$ cat src/rtl/load_store_unit_pkg.sv
// Shared encodings for the load/store unit: access sizes, response error codes, FSM states.
// Defining LSU_SUBWORD_EN makes byte/half accesses legal; otherwise only word accesses are.
package load_store_unit_pkg;

    typedef enum logic [1:0] {
        SZ_BYTE = 2'b00,
        SZ_HALF = 2'b01,
        SZ_WORD = 2'b10,
        SZ_ILL  = 2'b11
    } lsu_size_e;

    typedef enum logic [1:0] {
        ERR_OK       = 2'b00,
        ERR_MISALIGN = 2'b01,
        ERR_TIMEOUT  = 2'b10,
        ERR_ILLEGAL  = 2'b11
    } lsu_err_e;

    localparam logic [1:0] ST_IDLE  = 2'd0;
    localparam logic [1:0] ST_ISSUE = 2'd1;
    localparam logic [1:0] ST_RESP  = 2'd2;

    // Illegal size outranks misalignment.
    function automatic lsu_err_e lsu_req_check(input logic [1:0] size, input logic [1:0] lane);
        lsu_err_e err;
        err = ERR_OK;
        if (size == SZ_ILL) begin
            err = ERR_ILLEGAL;
        end
`ifndef LSU_SUBWORD_EN
        else if (size != SZ_WORD) begin
            err = ERR_ILLEGAL;
        end
`endif
        else if ((size == SZ_HALF && lane[0]) || (size == SZ_WORD && lane != 2'b00)) begin
            err = ERR_MISALIGN;
        end
        return err;
    endfunction

endpackage

$ cat src/rtl/load_store_unit_if.sv
// CPU request/response and memory-port signals of the load/store unit.
// slave = the unit itself, master = CPU plus memory driving it.
interface load_store_unit_if;
    logic        req_valid;
    logic        req_ready;
    logic        req_write;
    logic [1:0]  req_size;
    logic        req_unsigned;
    logic [31:0] req_addr;
    logic [31:0] req_wdata;

    logic        rsp_valid;
    logic [31:0] rsp_rdata;
    logic [1:0]  rsp_err;

    logic        mem_req;
    logic        mem_we;
    logic [31:0] mem_addr;
    logic [31:0] mem_wdata;
    logic [3:0]  mem_be;
    logic        mem_ack;
    logic [31:0] mem_rdata;

    modport slave (
        input  req_valid, req_write, req_size, req_unsigned, req_addr, req_wdata,
        input  mem_ack, mem_rdata,
        output req_ready, rsp_valid, rsp_rdata, rsp_err,
        output mem_req, mem_we, mem_addr, mem_wdata, mem_be
    );

    modport master (
        output req_valid, req_write, req_size, req_unsigned, req_addr, req_wdata,
        output mem_ack, mem_rdata,
        input  req_ready, rsp_valid, rsp_rdata, rsp_err,
        input  mem_req, mem_we, mem_addr, mem_wdata, mem_be
    );
endinterface

$ cat src/rtl/load_store_unit_lane_align.sv
// Little-endian lane steering: store replication/byte enables and load extraction/extension.
// Purely combinational; the caller decides whether an access size is legal.
module lsu_lane_align
    import load_store_unit_pkg::*;
(
    input  logic [1:0]  i_size,
    input  logic [1:0]  i_lane,
    input  logic        i_unsigned,
    input  logic [31:0] i_wdata,
    input  logic [31:0] i_rdata,
    output logic [31:0] o_wdata,
    output logic [3:0]  o_be,
    output logic [31:0] o_rdata
);
    logic [7:0]  w_byte;
    logic [15:0] w_half;

    assign w_byte = i_rdata[{i_lane, 3'b000} +: 8];
    assign w_half = i_lane[1] ? i_rdata[31:16] : i_rdata[15:0];

    always_comb begin
        o_wdata = i_wdata;
        o_be    = 4'b1111;
        o_rdata = i_rdata;
        case (i_size)
            SZ_BYTE: begin
                o_wdata = {4{i_wdata[7:0]}};
                o_be    = 4'b0001 << i_lane;
                o_rdata = {{24{w_byte[7] & ~i_unsigned}}, w_byte};
            end
            SZ_HALF: begin
                o_wdata = {2{i_wdata[15:0]}};
                o_be    = i_lane[1] ? 4'b1100 : 4'b0011;
                o_rdata = {{16{w_half[15] & ~i_unsigned}}, w_half};
            end
            default: begin
                o_wdata = i_wdata;
                o_be    = 4'b1111;
                o_rdata = i_rdata;
            end
        endcase
    end
endmodule

$ cat src/rtl/load_store_unit.sv
// Load/store unit: accepts one CPU access, runs a single memory beat, returns a one-cycle response.
// Byte/half accesses exist only when LSU_SUBWORD_EN is defined (see load_store_unit_pkg).
module load_store_unit
    import load_store_unit_pkg::*;
#(
    parameter int TIMEOUT = 16
) (
    input  logic             i_clk,
    input  logic             i_rst_n,
    load_store_unit_if.slave bus
);
    localparam logic [7:0] LP_CNT_TC = 8'(TIMEOUT - 1);

    logic [1:0]  r_state;
    logic [7:0]  r_cnt;
    logic [1:0]  r_size;
    logic [1:0]  r_lane;
    logic        r_unsigned;
    logic        r_mem_req;
    logic        r_mem_we;
    logic [31:0] r_mem_addr;
    logic [31:0] r_mem_wdata;
    logic [3:0]  r_mem_be;
    logic        r_rsp_valid;
    logic [31:0] r_rsp_rdata;
    logic [1:0]  r_rsp_err;

    logic        w_idle;
    lsu_err_e    w_req_err;
    logic [1:0]  w_al_size;
    logic [1:0]  w_al_lane;
    logic        w_al_unsigned;
    logic [31:0] w_al_wdata;
    logic [31:0] w_al_rdata;
    logic [3:0]  w_al_be;

    assign w_idle    = (r_state == ST_IDLE);
    assign w_req_err = lsu_req_check(bus.req_size, bus.req_addr[1:0]);

    // One aligner serves both phases: store steering from the live request while idle,
    // load extraction from the captured request while the access is outstanding.
    assign w_al_size     = w_idle ? bus.req_size         : r_size;
    assign w_al_lane     = w_idle ? bus.req_addr[1:0]    : r_lane;
    assign w_al_unsigned = w_idle ? bus.req_unsigned     : r_unsigned;

    lsu_lane_align u_lane_align (
        .i_size     (w_al_size),
        .i_lane     (w_al_lane),
        .i_unsigned (w_al_unsigned),
        .i_wdata    (bus.req_wdata),
        .i_rdata    (bus.mem_rdata),
        .o_wdata    (w_al_wdata),
        .o_be       (w_al_be),
        .o_rdata    (w_al_rdata)
    );

    always_ff @(posedge i_clk or negedge i_rst_n) begin
        if (!i_rst_n) begin
            r_state     <= ST_IDLE;
            r_cnt       <= '0;
            r_size      <= '0;
            r_lane      <= '0;
            r_unsigned  <= 1'b0;
            r_mem_req   <= 1'b0;
            r_mem_we    <= 1'b0;
            r_mem_addr  <= '0;
            r_mem_wdata <= '0;
            r_mem_be    <= '0;
            r_rsp_valid <= 1'b0;
            r_rsp_rdata <= '0;
            r_rsp_err   <= ERR_OK;
        end else begin
            case (r_state)
                ST_IDLE: begin
                    if (bus.req_valid) begin
                        r_size     <= bus.req_size;
                        r_lane     <= bus.req_addr[1:0];
                        r_unsigned <= bus.req_unsigned;
                        if (w_req_err == ERR_OK) begin
                            r_state     <= ST_ISSUE;
                            r_cnt       <= '0;
                            r_mem_req   <= 1'b1;
                            r_mem_we    <= bus.req_write;
                            r_mem_addr  <= {bus.req_addr[31:2], 2'b00};
                            r_mem_wdata <= w_al_wdata;
                            r_mem_be    <= w_al_be;
                        end else begin
                            r_state     <= ST_RESP;
                            r_rsp_valid <= 1'b1;
                            r_rsp_err   <= w_req_err;
                            r_rsp_rdata <= '0;
                        end
                    end
                end
                ST_ISSUE: begin
                    // Ack is tested first so an ack on the terminal-count edge still completes.
                    if (bus.mem_ack) begin
                        r_state     <= ST_RESP;
                        r_mem_req   <= 1'b0;
                        r_rsp_valid <= 1'b1;
                        r_rsp_err   <= ERR_OK;
                        r_rsp_rdata <= r_mem_we ? 32'd0 : w_al_rdata;
                    end else if (r_cnt == LP_CNT_TC) begin
                        r_state     <= ST_RESP;
                        r_mem_req   <= 1'b0;
                        r_rsp_valid <= 1'b1;
                        r_rsp_err   <= ERR_TIMEOUT;
                        r_rsp_rdata <= '0;
                    end else begin
                        r_cnt <= r_cnt + 8'd1;
                    end
                end
                ST_RESP: begin
                    r_state     <= ST_IDLE;
                    r_rsp_valid <= 1'b0;
                end
                default: begin
                    r_state     <= ST_IDLE;
                    r_mem_req   <= 1'b0;
                    r_rsp_valid <= 1'b0;
                end
            endcase
        end
    end

    assign bus.req_ready = w_idle;
    assign bus.rsp_valid = r_rsp_valid;
    assign bus.rsp_rdata = r_rsp_rdata;
    assign bus.rsp_err   = r_rsp_err;
    assign bus.mem_req   = r_mem_req;
    assign bus.mem_we    = r_mem_we;
    assign bus.mem_addr  = r_mem_addr;
    assign bus.mem_wdata = r_mem_wdata;
    assign bus.mem_be    = r_mem_be;
endmodule

$ cat src/flat_wrapper.sv
// flat-port wrapper written by rule: the top's interface ports become plain ports
module load_store_unit_flat import load_store_unit_pkg::*;
#(
    parameter int TIMEOUT = 16
)
  (i_clk, i_rst_n, bus_req_valid, bus_req_write, bus_req_size, bus_req_unsigned, bus_req_addr, bus_req_wdata, bus_mem_ack, bus_mem_rdata, bus_req_ready, bus_rsp_valid, bus_rsp_rdata, bus_rsp_err, bus_mem_req, bus_mem_we, bus_mem_addr, bus_mem_wdata, bus_mem_be);
  load_store_unit_if bus_i ();
  input  logic i_clk;
  input  logic i_rst_n;
  input wire logic [$bits(bus_i.req_valid)-1:0] bus_req_valid;
  input wire logic [$bits(bus_i.req_write)-1:0] bus_req_write;
  input wire logic [$bits(bus_i.req_size)-1:0] bus_req_size;
  input wire logic [$bits(bus_i.req_unsigned)-1:0] bus_req_unsigned;
  input wire logic [$bits(bus_i.req_addr)-1:0] bus_req_addr;
  input wire logic [$bits(bus_i.req_wdata)-1:0] bus_req_wdata;
  input wire logic [$bits(bus_i.mem_ack)-1:0] bus_mem_ack;
  input wire logic [$bits(bus_i.mem_rdata)-1:0] bus_mem_rdata;
  output wire logic [$bits(bus_i.req_ready)-1:0] bus_req_ready;
  output wire logic [$bits(bus_i.rsp_valid)-1:0] bus_rsp_valid;
  output wire logic [$bits(bus_i.rsp_rdata)-1:0] bus_rsp_rdata;
  output wire logic [$bits(bus_i.rsp_err)-1:0] bus_rsp_err;
  output wire logic [$bits(bus_i.mem_req)-1:0] bus_mem_req;
  output wire logic [$bits(bus_i.mem_we)-1:0] bus_mem_we;
  output wire logic [$bits(bus_i.mem_addr)-1:0] bus_mem_addr;
  output wire logic [$bits(bus_i.mem_wdata)-1:0] bus_mem_wdata;
  output wire logic [$bits(bus_i.mem_be)-1:0] bus_mem_be;
  assign bus_i.req_valid = bus_req_valid;
  assign bus_i.req_write = bus_req_write;
  assign bus_i.req_size = bus_req_size;
  assign bus_i.req_unsigned = bus_req_unsigned;
  assign bus_i.req_addr = bus_req_addr;
  assign bus_i.req_wdata = bus_req_wdata;
  assign bus_i.mem_ack = bus_mem_ack;
  assign bus_i.mem_rdata = bus_mem_rdata;
  assign bus_req_ready = bus_i.req_ready;
  assign bus_rsp_valid = bus_i.rsp_valid;
  assign bus_rsp_rdata = bus_i.rsp_rdata;
  assign bus_rsp_err = bus_i.rsp_err;
  assign bus_mem_req = bus_i.mem_req;
  assign bus_mem_we = bus_i.mem_we;
  assign bus_mem_addr = bus_i.mem_addr;
  assign bus_mem_wdata = bus_i.mem_wdata;
  assign bus_mem_be = bus_i.mem_be;
  load_store_unit #(.TIMEOUT(TIMEOUT)) u_core (.i_clk(i_clk), .i_rst_n(i_rst_n), .bus(bus_i));
endmodule
$ cat config.mk
export PLATFORM = ihp-sg13g2
export DESIGN_NAME = load_store_unit_flat
export DESIGN_NICKNAME = d
export VERILOG_FILES = /design/src/rtl/load_store_unit_pkg.sv /design/src/rtl/load_store_unit_if.sv /design/src/rtl/load_store_unit_lane_align.sv /design/src/rtl/load_store_unit.sv /design/src/flat_wrapper.sv
export SDC_FILE = /design/constraint.sdc
export NUM_CORES = 1
export LEC_CHECK = 0
export BUFFER_PORTS_ARGS = -buffer_cell sg13g2_buf_2
export CAP_MARGIN = 20
export CORE_ASPECT_RATIO = 2
export CORE_UTILIZATION = 30
export DETAILED_ROUTE_END_ITERATION = 6
export GPL_TIMING_DRIVEN = 0
export HOLD_SLACK_MARGIN = 0.15
export MAX_ROUTING_LAYER = Metal4
export PLACE_DENSITY_LB_ADDON = 0.15
export SLEW_MARGIN = 20
export SYNTH_ARGS = -nofsm -noshare
export SYNTH_HDL_FRONTEND = slang
export SYNTH_SLANG_ARGS = --single-unit
$ cat constraint.sdc
create_clock -name i_clk -period 1.2 [get_ports i_clk]
set_input_delay 0 -clock i_clk [delete_from_list [all_inputs] [get_ports i_clk]]
set_output_delay 0 -clock i_clk [all_outputs]
set_load 0.005 [all_outputs]
==> flow_metrics.py, run 1 <==
metrics = {
    "place": {
        "dpl.hpwl_um": 22100,
        "io_buffers": 206,
        "dp_slack_ns": -0.865,
        "postPlaceCellArea_mm2": 0.0120,
        "routabilityCongestion": 0.724,
        "dp_cells": 719,
    },
    "finish": {
        "drive_gt1_frac": 0.416,
        "fin_util": 0.524,
        "antenna_cells": 0,
        "syn2layout_area_growth_pct": 72.5,
        "fin_nets": 1012,
        "n_fill_cell": 1739,
        "final_area_mm2": 0.0169,
        "stdcell_count": 916,
    },
    "synth": {
        "synthMuxAreaShare": 0.139,
        "synth_top_area_frac": 0.591,
        "syn_avg_cell_area_um2": 21.0,
        "synth_xor_area_frac": 0,
        "synth_ff_type": "dfrbpq_1",
        "synth_cell_types": 32,
        "synth_common_cells": "dfrbpq_1, mux2_1, nand2_1",
        "netlist_instances": 466,
        "ys.warnings.count": 1,
        "synthTopCellsByArea": "dfrbpq_1, mux2_1, nand4_1",
        "syn-cell-area_mm2": 0.00978,
        "yosysSeqAreaShare": 0.591,
        "synth-compound-area-share": 0.0839,
        "synth-simple-area-share": 0.134,
        "yosys_register_bits": 118,
        "synth_most_common_cell": "dfrbpq_1",
        "synth_comb_area_leader": "multiplexers",
        "yosysTopAreaCell": "dfrbpq_1",
    },
    "floorplan": {
        "die_x_um": 163,
        "initial_core_util": 0.304,
        "die_y_um": 290,
        "die-area_mm2": 0.0472,
        "tap-cell-count": 0,
        "core-area_mm2": 0.0322,
        "rows": 67,
        "num_io_pins": 210,
    },
    "global_routing": {
        "grt_pass1_wl_um": 44300,
        "antenna_found_initial": 0,
        "grt_pass1_vias": 5792,
        "grt_use_metal3": 0.122,
        "grt_max_degree": 17,
        "use_metal4": 0.00756,
        "grt_overflow": 0,
        "grt_usage": 0.118,
        "metal2_usage": 0.223,
        "top_usage_layer": "Metal2",
    },
    "power_and_ir_drop": {
        "power_density_mw_per_mm2": 823,
        "ir_drop_mv": 16.7,
        "switchingPower_mw": 2.58,
        "comb_power_share": 0.138,
        "switching_share": 0.186,
        "p_clk_frac": 0.400,
        "leakagePower_nw": 1150,
        "p_int_mw": 11.3,
        "seqPwrFrac": 0.462,
    },
    "clock_network": {
        "numClockSinks": 118,
        "insertion_delay_ns": 0.37,
        "cts_root_buf": "buf_8",
        "clkTransAtPathRegs_ns": 0.02,
        "cts_tree": "done",
        "htreeDepth": 5,
        "numCtsBuffers": 49,
        "clock_path_buffers": 3,
    },
    "routing": {
        "drc": 0,
        "totalWireLength_um": 30000,
        "vias": 5388,
        "drtIter0Drc": 243,
        "viasPerCell": 5.88,
        "first_pass_iters": 4,
        "wl_per_cell_um": 32.8,
        "ant_nets": 0,
    },
    "timing": {
        "post-route-period-util": 1.13,
        "rsz0062_at_grt": "true",
        "drv_fanout": 1,
        "worstMarginPinSlew_ns": 0.268,
        "setup_viol": 101,
        "hold_viol": 0,
        "maxSlewViolCount": 0,
        "slew_headroom": 0.893,
        "finalCriticalPeriod_ns": 1.36,
        "fmax_mhz": 738,
        "fin_ws_ns": -0.155,
        "finalClockSkew_ns": 0.00484,
        "fin_tns_setup_ns": -7.11,
    },
    "setup_path": {
        "path_max_fanout": 8,
        "critPathArrivalTime_ns": 1.59,
        "reg2reg_depth": 8,
        "end_kind": "flop",
        "crit_required_ns": 1.44,
        "cp-start-kind": "flop",
        "cp-startpoint": "u_core.r_state[1]",
        "rr_startpoint": "u_core.r_state[1]",
        "critPathKind": "flop to flop",
    },
    "run": {
        "drv_cap": 0,
    },
    "status": {
        "status": "finished, violations left",
        "violations": "fanout limit, setup timing",
    },
    "hold_path": {
        "hold_class": "primary input to asynchronous set/reset pin",
    },
}
==> worst paths after layout <==
check / end / slack [ns]
min: u_core.r_cnt[7] / 0.18
max in group asynchronous: u_core.bus.rsp_rdata[21] / 0.44
min in group i_clk: u_core.bus.mem_addr[11] / 0.19
min reg2reg: u_core.bus.mem_be[1] / 0.28
max: u_core.bus.rsp_rdata[11] / -0.16
max reg2reg: u_core.bus.rsp_rdata[11] / -0.16
==> placed cells by master (no fill, tap or decap), types with 12 or more instances in the layout <==
cell type      count
a21oi_1           12
a22oi_1           32
buf_1             52
buf_16            41
buf_2            223
buf_8             54
dfrbpq_1         115
dlygate4sd3_1    102
inv_1             15
mux2_1            66
nand2_1           25
nand2_2           20
nand4_1           36
o21ai_1           23
==> metal layers <==
metal	vias to the layer above	part of all wire	wire, um
Metal5	-	0	0
Metal4	0	0.044	1330
Metal3	147	0.41	12300
Metal2	2562	0.55	16400
Metal1	2679	-	-
==> stage by stage <==
stage / power, mW / hold WS, ns
after floorplan: 7.02 / 0.0970
after CTS: 13.9 / 0.159
after detailed placement: 7.95 / 0.190
after global routing: 14.4 / 0.158
after global placement: 7.90 / 0.190
final: 13.9 / 0.185
==> flip-flops by register name (all words and copies together), names as in the netlist <==
register              count
u_core.bus.mem_we         1
u_core.bus.mem_req        1
u_core.bus.rsp_valid      1
u_core.r_cnt              8
u_core.bus.mem_be         4
u_core.bus.rsp_rdata     32
u_core.r_size             2
u_core.r_lane             2
u_core.bus.mem_wdata     32
u_core.r_unsigned         1
u_core.bus.rsp_err        2
u_core.r_state            2
u_core.bus.mem_addr      30
==> worst max-delay path, cell delays in order (launching register included) <==
cell	delay [ns]
dfrbpq_2	0.19
or2_2	0.16
buf_8	0.09
buf_16	0.08
mux2_2	0.16
mux4_1	0.23
nand4_1	0.15
buf_8	0.13
nand4_1	0.04
==> layout make-up <==
type	instances	area (um^2)	area share
tie cells	2	14.5	0.000860
plain buffers	34	655	0.0388
flip-flops and latches	118	5790	0.343
inverters	6	45.4	0.00269
multi-input cells	300	3660	0.217
clock inverters	10	54.4	0.00323
repair buffers	397	5160	0.306
clock buffers	49	1500	0.0891
==> repair_timing <==
item	in CTS	in global routing
setup endpoints to repair	118	112
hold buffers	102	0
resized for setup	150	31
endpoints found under the hold margin	114	0
pin swaps	24	18
setup buffers	27	17
==> cells by family (layout without fill, tap and decap cells) <==
family          Yosys count  after routing
compound gates           81             81
buf+inv                  47            496
flops                   118            118
mux                      73             73
simple gates            146            146
other cells               1              2
==> power groups by stage <==
stage / Combinational (mW) / Clock [mW] / Sequential [mW]
floorplan: 0.605 / 0 / 6.42
global placement: 1.46 / 0 / 6.44
detailed placement: 1.51 / 0 / 6.44
CTS: 1.89 / 5.63 / 6.42
global route: 2.08 / 5.86 / 6.47
finish: 1.92 / 5.55 / 6.42
Power figures use the tool's default switching activity.
==> inputs of run 2 (changes only) <==
- TNS_END_PERCENT: unset -> 5
==> run 2 against run 1 <==
Worst setup slack got worse by 0.0078 ns. The flow still finishes with violations (fanout limit, setup timing). Utilization down 2.2 points. Sequential cell count unchanged. Critical endpoint is now u_core.bus.rsp_rdata[14]. Count of clock-buffer cells in the layout stayed put. Sequential share of layout area increased by 1.5 points. Final area is 4.2% lower.
==> flow_metrics.py, run 2 (synthesized netlist as in run 1, its figures left out) <==
metrics = {
    "status": {
        "status": "finished, violations left",
        "violations": "fanout limit, setup timing",
    },
    "power_and_ir_drop": {
        "ir_drop_mv": 9.08,
        "leakagePower_nw": 1180,
        "total_power_mw": 13.8,
        "power_density_mw_per_mm2": 852,
    },
    "setup_path": {
        "cp_slowest_cell": "nand4_1",
        "slowest_delay_ns": 0.21,
        "critPathArrivalTime_ns": 1.60,
        "worstPathBufferInverterCount": 4,
        "path_cells": "or2_2 > buf_8 > mux2_2 > buf_8 > buf_8 > nand2_2 > buf_4 > nand4_1 > nand4_1",
        "crit_top_cell": "buf_8",
        "cp-start-kind": "flop",
        "end_kind": "flop",
        "path_max_fanout": 8,
        "crit_family": "simple AND/OR/NAND/NOR gates",
        "crit_required_ns": 1.44,
        "critPathKind": "flop to flop",
    },
    "floorplan": {
        "tap-cell-count": 0,
        "num_io_pins": 210,
        "core-area_mm2": 0.0322,
        "initial_core_util": 0.304,
        "die-area_mm2": 0.0472,
        "die_y_um": 290,
        "die_x_um": 163,
        "rows": 67,
    },
    "place": {
        "dpl.hpwl_um": 21800,
        "io_buffers": 206,
        "routabilityCongestion": 0.737,
        "dp_cells": 716,
        "postPlaceCellArea_mm2": 0.0120,
    },
    "clock_network": {
        "htreeDepth": 5,
        "insertion_delay_ns": 0.37,
        "clkTransAtPathRegs_ns": 0.02,
        "cts_tree": "done",
        "clock_path_buffers": 3,
        "numClockSinks": 118,
        "cts_root_buf": "buf_8",
        "numCtsBuffers": 49,
    },
    "timing": {
        "drv_fanout": 1,
        "finalClockSkew_ns": 0.00652,
        "hold_viol": 0,
        "maxSlewViolCount": 0,
        "slew_headroom": 0.895,
        "rsz0062_at_grt": "true",
        "worstMarginPinSlew_ns": 0.264,
        "setup_viol": 89,
        "finalCriticalPeriod_ns": 1.36,
        "fmax_mhz": 734,
        "fin_ws_ns": -0.163,
        "post-route-period-util": 1.14,
    },
    "finish": {
        "final_area_mm2": 0.0162,
        "fin_nets": 989,
        "layout_commonest_cell": "buf_2",
        "n_fill_cell": 1748,
        "stdcell_count": 893,
        "final_cell_mix": "buf_2, dfrbpq_1, dlygate4sd3_1, mux2_1, buf_8",
        "syn2layout_area_growth_pct": 65.2,
        "fin_util": 0.502,
        "drive_gt1_frac": 0.386,
        "antenna_cells": 0,
    },
    "global_routing": {
        "grt_max_degree": 17,
        "grt_pass1_wl_um": 43200,
        "grt_pass1_vias": 5693,
        "grt_usage": 0.114,
        "grt_overflow": 0,
        "antenna_found_initial": 0,
    },
    "routing": {
        "first_pass_iters": 4,
        "wl_per_cell_um": 32.3,
        "ant_nets": 0,
        "totalWireLength_um": 28900,
        "wl_metal3_um": 12600,
        "drc": 0,
        "drtIter0Drc": 276,
        "metal2_length_um": 15200,
        "viasPerCell": 5.89,
        "vias": 5261,
        "wl_metal4_um": 1110,
    },
    "run": {
        "drv_cap": 0,
    },
    "hold_path": {
        "hold_class": "primary input to asynchronous set/reset pin",
    },
}
[run 2: changes by cell type in the layout (fill, tap and decap cells not counted), moves of 7 or more]
cell and change:
a21oi_1 +7, nand2_2 -8, buf_16 -11, buf_1 -11
nor2_1 +8, a21oi_2 -7, nand2_1 +8, nor2_2 -8
[run 2: layer usage]
| layer | share of wire | track usage |
|---|---|---|
| Metal2 | 0.53 | 0.210 |
| Metal3 | 0.43 | 0.124 |
| Metal4 | 0.039 | 0.00491 |
| Metal5 | 0 | - |
[run 2: final timing paths]
check                                startpoint                  endpoint  slack, ns  cells past startpoint
max                           u_core.r_state[0]  u_core.bus.rsp_rdata[14]      -0.16                      9
min                                     i_rst_n   u_core.bus.mem_addr[12]       0.18                      3
max reg2reg                   u_core.r_state[0]  u_core.bus.rsp_rdata[14]      -0.16                      9
min reg2reg                u_core.bus.mem_be[2]      u_core.bus.mem_be[2]       0.28                      1
max in group asynchronous               i_rst_n           u_core.r_cnt[0]       0.25                      6
min in group i_clk              bus_req_addr[3]    u_core.bus.mem_addr[3]       0.19                      3
[run 2: tightest hold or removal path: cells and delay by family]
family	cells	cell delay (ns)
buf+inv	3	0.41
[run 2: repair_timing]
action,CTS,global route
setup endpoints to repair,118,112
setup buffers,9,7
hold buffers,102,0
pin swaps,22,11
hold endpoints to repair,113,0
resized for setup,93,23
[run 2: final cells by class]
class	count	area, um^2	share of cell area
Tie cell	2	14.5	0.000898
Multi-Input combinational cell	300	3550	0.219
Inverter	6	38.1	0.00236
Clock buffer	49	1500	0.0931
Clock inverter	10	54.4	0.00337
Timing Repair Buffer	369	4500	0.278
Sequential cell	118	5790	0.358
Buffer	39	713	0.0441
[run 2: power breakdown]
group | internal (mW) | switching, mW
Clock | 3.97 | 1.56
Combinational | 1.10 | 0.721
Sequential | 6.18 | 0.228
Total | 11.3 | 2.51
[run 2: metrics by stage]
step                      setup slack, ns  TNS, ns  hold WS (ns)
after floorplan                   -0.0347   -0.407        0.0970
after global placement             -0.554   -70.36         0.191
after detailed placement           -0.870   -55.08         0.192
after CTS                          -0.220   -15.00         0.163
after global routing               -0.221   -14.90         0.160
final                              -0.163    -7.13         0.178
==> inputs of run 3 (changes only) <==
- BUFFER_PORTS_ARGS: -buffer_cell sg13g2_buf_2 -> -buffer_cell sg13g2_buf_4
==> run 3 against run 2 <==
The flow still finishes with violations (fanout limit, setup timing). Critical endpoint unchanged. Non-clock buffer count rose by 3. Combinational power rose by 22%. Worst setup slack got worse by 0.043 ns. Largest cell class is now non-clock buffers. Utilization rose by 4.0 points. Sequential power barely moved.
==> flow_metrics.py, run 3 (synthesized netlist as in run 1, its figures left out) <==
metrics = {
    "run": {
        "drv_cap": 0,
    },
    "setup_path": {
        "cp_slowest_cell": "nand4_1",
        "crit_required_ns": 1.44,
        "reg2reg_depth": 9,
        "critPathKind": "flop to flop",
        "end_kind": "flop",
        "r2r_slack_ns": -0.21,
        "path_max_fanout": 8,
        "r2r-end": "u_core.bus.rsp_rdata[14]",
        "path_cells": "buf_8 > or2_2 > buf_8 > buf_16 > a21oi_1 > buf_2 > buf_1 > nand4_1 > nand4_1",
        "cp-start-kind": "flop",
        "critPathArrivalTime_ns": 1.64,
        "rr_startpoint": "u_core.r_state[0]",
        "slowest_delay_ns": 0.22,
    },
    "status": {
        "status": "finished, violations left",
        "violations": "fanout limit, setup timing",
    },
    "global_routing": {
        "grt_usage": 0.117,
        "grt_max_degree": 17,
        "antenna_found_initial": 0,
        "grt_overflow": 0,
        "grt_pass1_wl_um": 44100,
        "grt_pass1_vias": 5689,
    },
    "floorplan": {
        "die_x_um": 163,
        "rows": 67,
        "die_y_um": 290,
        "core-area_mm2": 0.0322,
        "tap-cell-count": 0,
        "num_io_pins": 210,
        "die-area_mm2": 0.0472,
        "initial_core_util": 0.304,
    },
    "routing": {
        "wl_per_cell_um": 32.9,
        "first_pass_iters": 4,
        "ant_nets": 0,
        "drtIter0Drc": 320,
        "drc": 0,
        "totalWireLength_um": 29500,
        "vias": 5207,
        "viasPerCell": 5.81,
    },
    "place": {
        "dp_cells": 718,
        "dpl.hpwl_um": 22300,
        "routabilityCongestion": 0.735,
        "dp_slack_ns": -0.886,
        "io_buffers": 206,
        "postPlaceCellArea_mm2": 0.0131,
    },
    "finish": {
        "fin_nets": 992,
        "drive_gt1_frac": 0.400,
        "final_cell_mix": "buf_4, dfrbpq_1, dlygate4sd3_1, mux2_1, buf_8",
        "stdcell_count": 896,
        "antenna_cells": 0,
        "layout_commonest_cell": "buf_4",
        "fin_util": 0.542,
        "syn2layout_area_growth_pct": 78.4,
        "final_area_mm2": 0.0175,
    },
    "clock_network": {
        "clock_path_buffers": 3,
        "htreeDepth": 5,
        "clkTransAtPathRegs_ns": 0.02,
        "cts_tree": "done",
        "insertion_delay_ns": 0.37,
        "numClockSinks": 118,
        "numCtsBuffers": 49,
        "cts_root_buf": "buf_8",
    },
    "timing": {
        "drv_fanout": 1,
        "maxSlewViolCount": 0,
        "post-route-period-util": 1.17,
        "finalCriticalPeriod_ns": 1.41,
        "setup_viol": 96,
        "finalClockSkew_ns": 0.00487,
        "slew_headroom": 0.890,
        "worstMarginPinSlew_ns": 0.277,
        "hold_viol": 0,
        "rsz0062_at_grt": "true",
        "fmax_mhz": 711,
        "fin_ws_ns": -0.206,
    },
    "power_and_ir_drop": {
        "leakagePower_nw": 1140,
        "ir_drop_mv": 12.4,
        "power_density_mw_per_mm2": 814,
    },
    "hold_path": {
        "hp-start": "bus_mem_ack",
        "hold_depth": 7,
        "hold-path-endpoint": "u_core.r_state[1]",
        "hold_class": "primary input to flop",
    },
}
## run 3: cell count changes in the layout (fill, tap and decap cells not counted), sizes merged
cell         change
dlygate4sd3      +1
buf              +2
## run 3: layout make-up
class / count / area, um^2
Timing Repair Buffer: 372 / 5750
Clock buffer: 49 / 1500
Buffer: 39 / 700
Clock inverter: 10 / 54.4
Inverter: 6 / 45.4
Tie cell: 2 / 14.5
Fill cell: 1635 / 14800
Multi-Input combinational cell: 300 / 3590
Sequential cell: 118 / 5790
## run 3: power by group
group | switching (mW) | internal, mW | total, mW
registers | 0.258 | 6.18 | 6.44
clock network | 1.58 | 3.97 | 5.55
logic | 0.750 | 1.47 | 2.22
## run 3: worst max-delay path by stage
stage	from	to	cells past startpoint
2_1_floorplan	u_core.r_state[0]	u_core.bus.rsp_rdata[15]	8
3_3_place_gp	u_core.r_state[0]	u_core.bus.rsp_rdata[14]	8
3_5_place_dp	u_core.r_state[0]	u_core.bus.mem_addr[20]	12
4_1_cts	u_core.r_state[0]	u_core.bus.rsp_rdata[12]	9
5_1_grt	u_core.r_state[0]	u_core.bus.rsp_rdata[12]	9
6_report	u_core.r_state[0]	u_core.bus.rsp_rdata[14]	9
## run 3: repair_timing
| item | 4_1_cts | 5_1_grt |
|---|---|---|
| hold buffers | 103 | 0 |
| setup buffers | 17 | 1 |
| hold endpoints to repair | 114 | 0 |
| pin swaps | 23 | 16 |
| endpoints found under the setup margin | 118 | 112 |
| gates resized for setup | 119 | 17 |
## run 3: layer usage
metal,global-route usage,vias to the layer above,wire (um)
Metal1,-,2635,-
Metal2,0.217,2428,15700
Metal3,0.126,144,12600
Metal4,0.00680,0,1180
Metal5,-,-,0
## run 3: through the flow
step                      hold slack (ns)  TNS, ns  power, mW
final                               0.172   -10.56       14.2
after global routing                0.173   -17.51       14.7
after CTS                           0.175   -11.37       14.3
after detailed placement            0.195   -57.22       8.30
after global placement              0.197   -11.26       8.23
after floorplan                    0.0970   -0.407       7.02
## run 3: critical path, delay by kind of cell, from the launching register on
family	cells	cell delay, ns
flip-flops	1	0.18
AND/OR/NAND/NOR	3	0.44
buffers and inverters	5	0.56
AO/OA/AOI/OAI	1	0.09
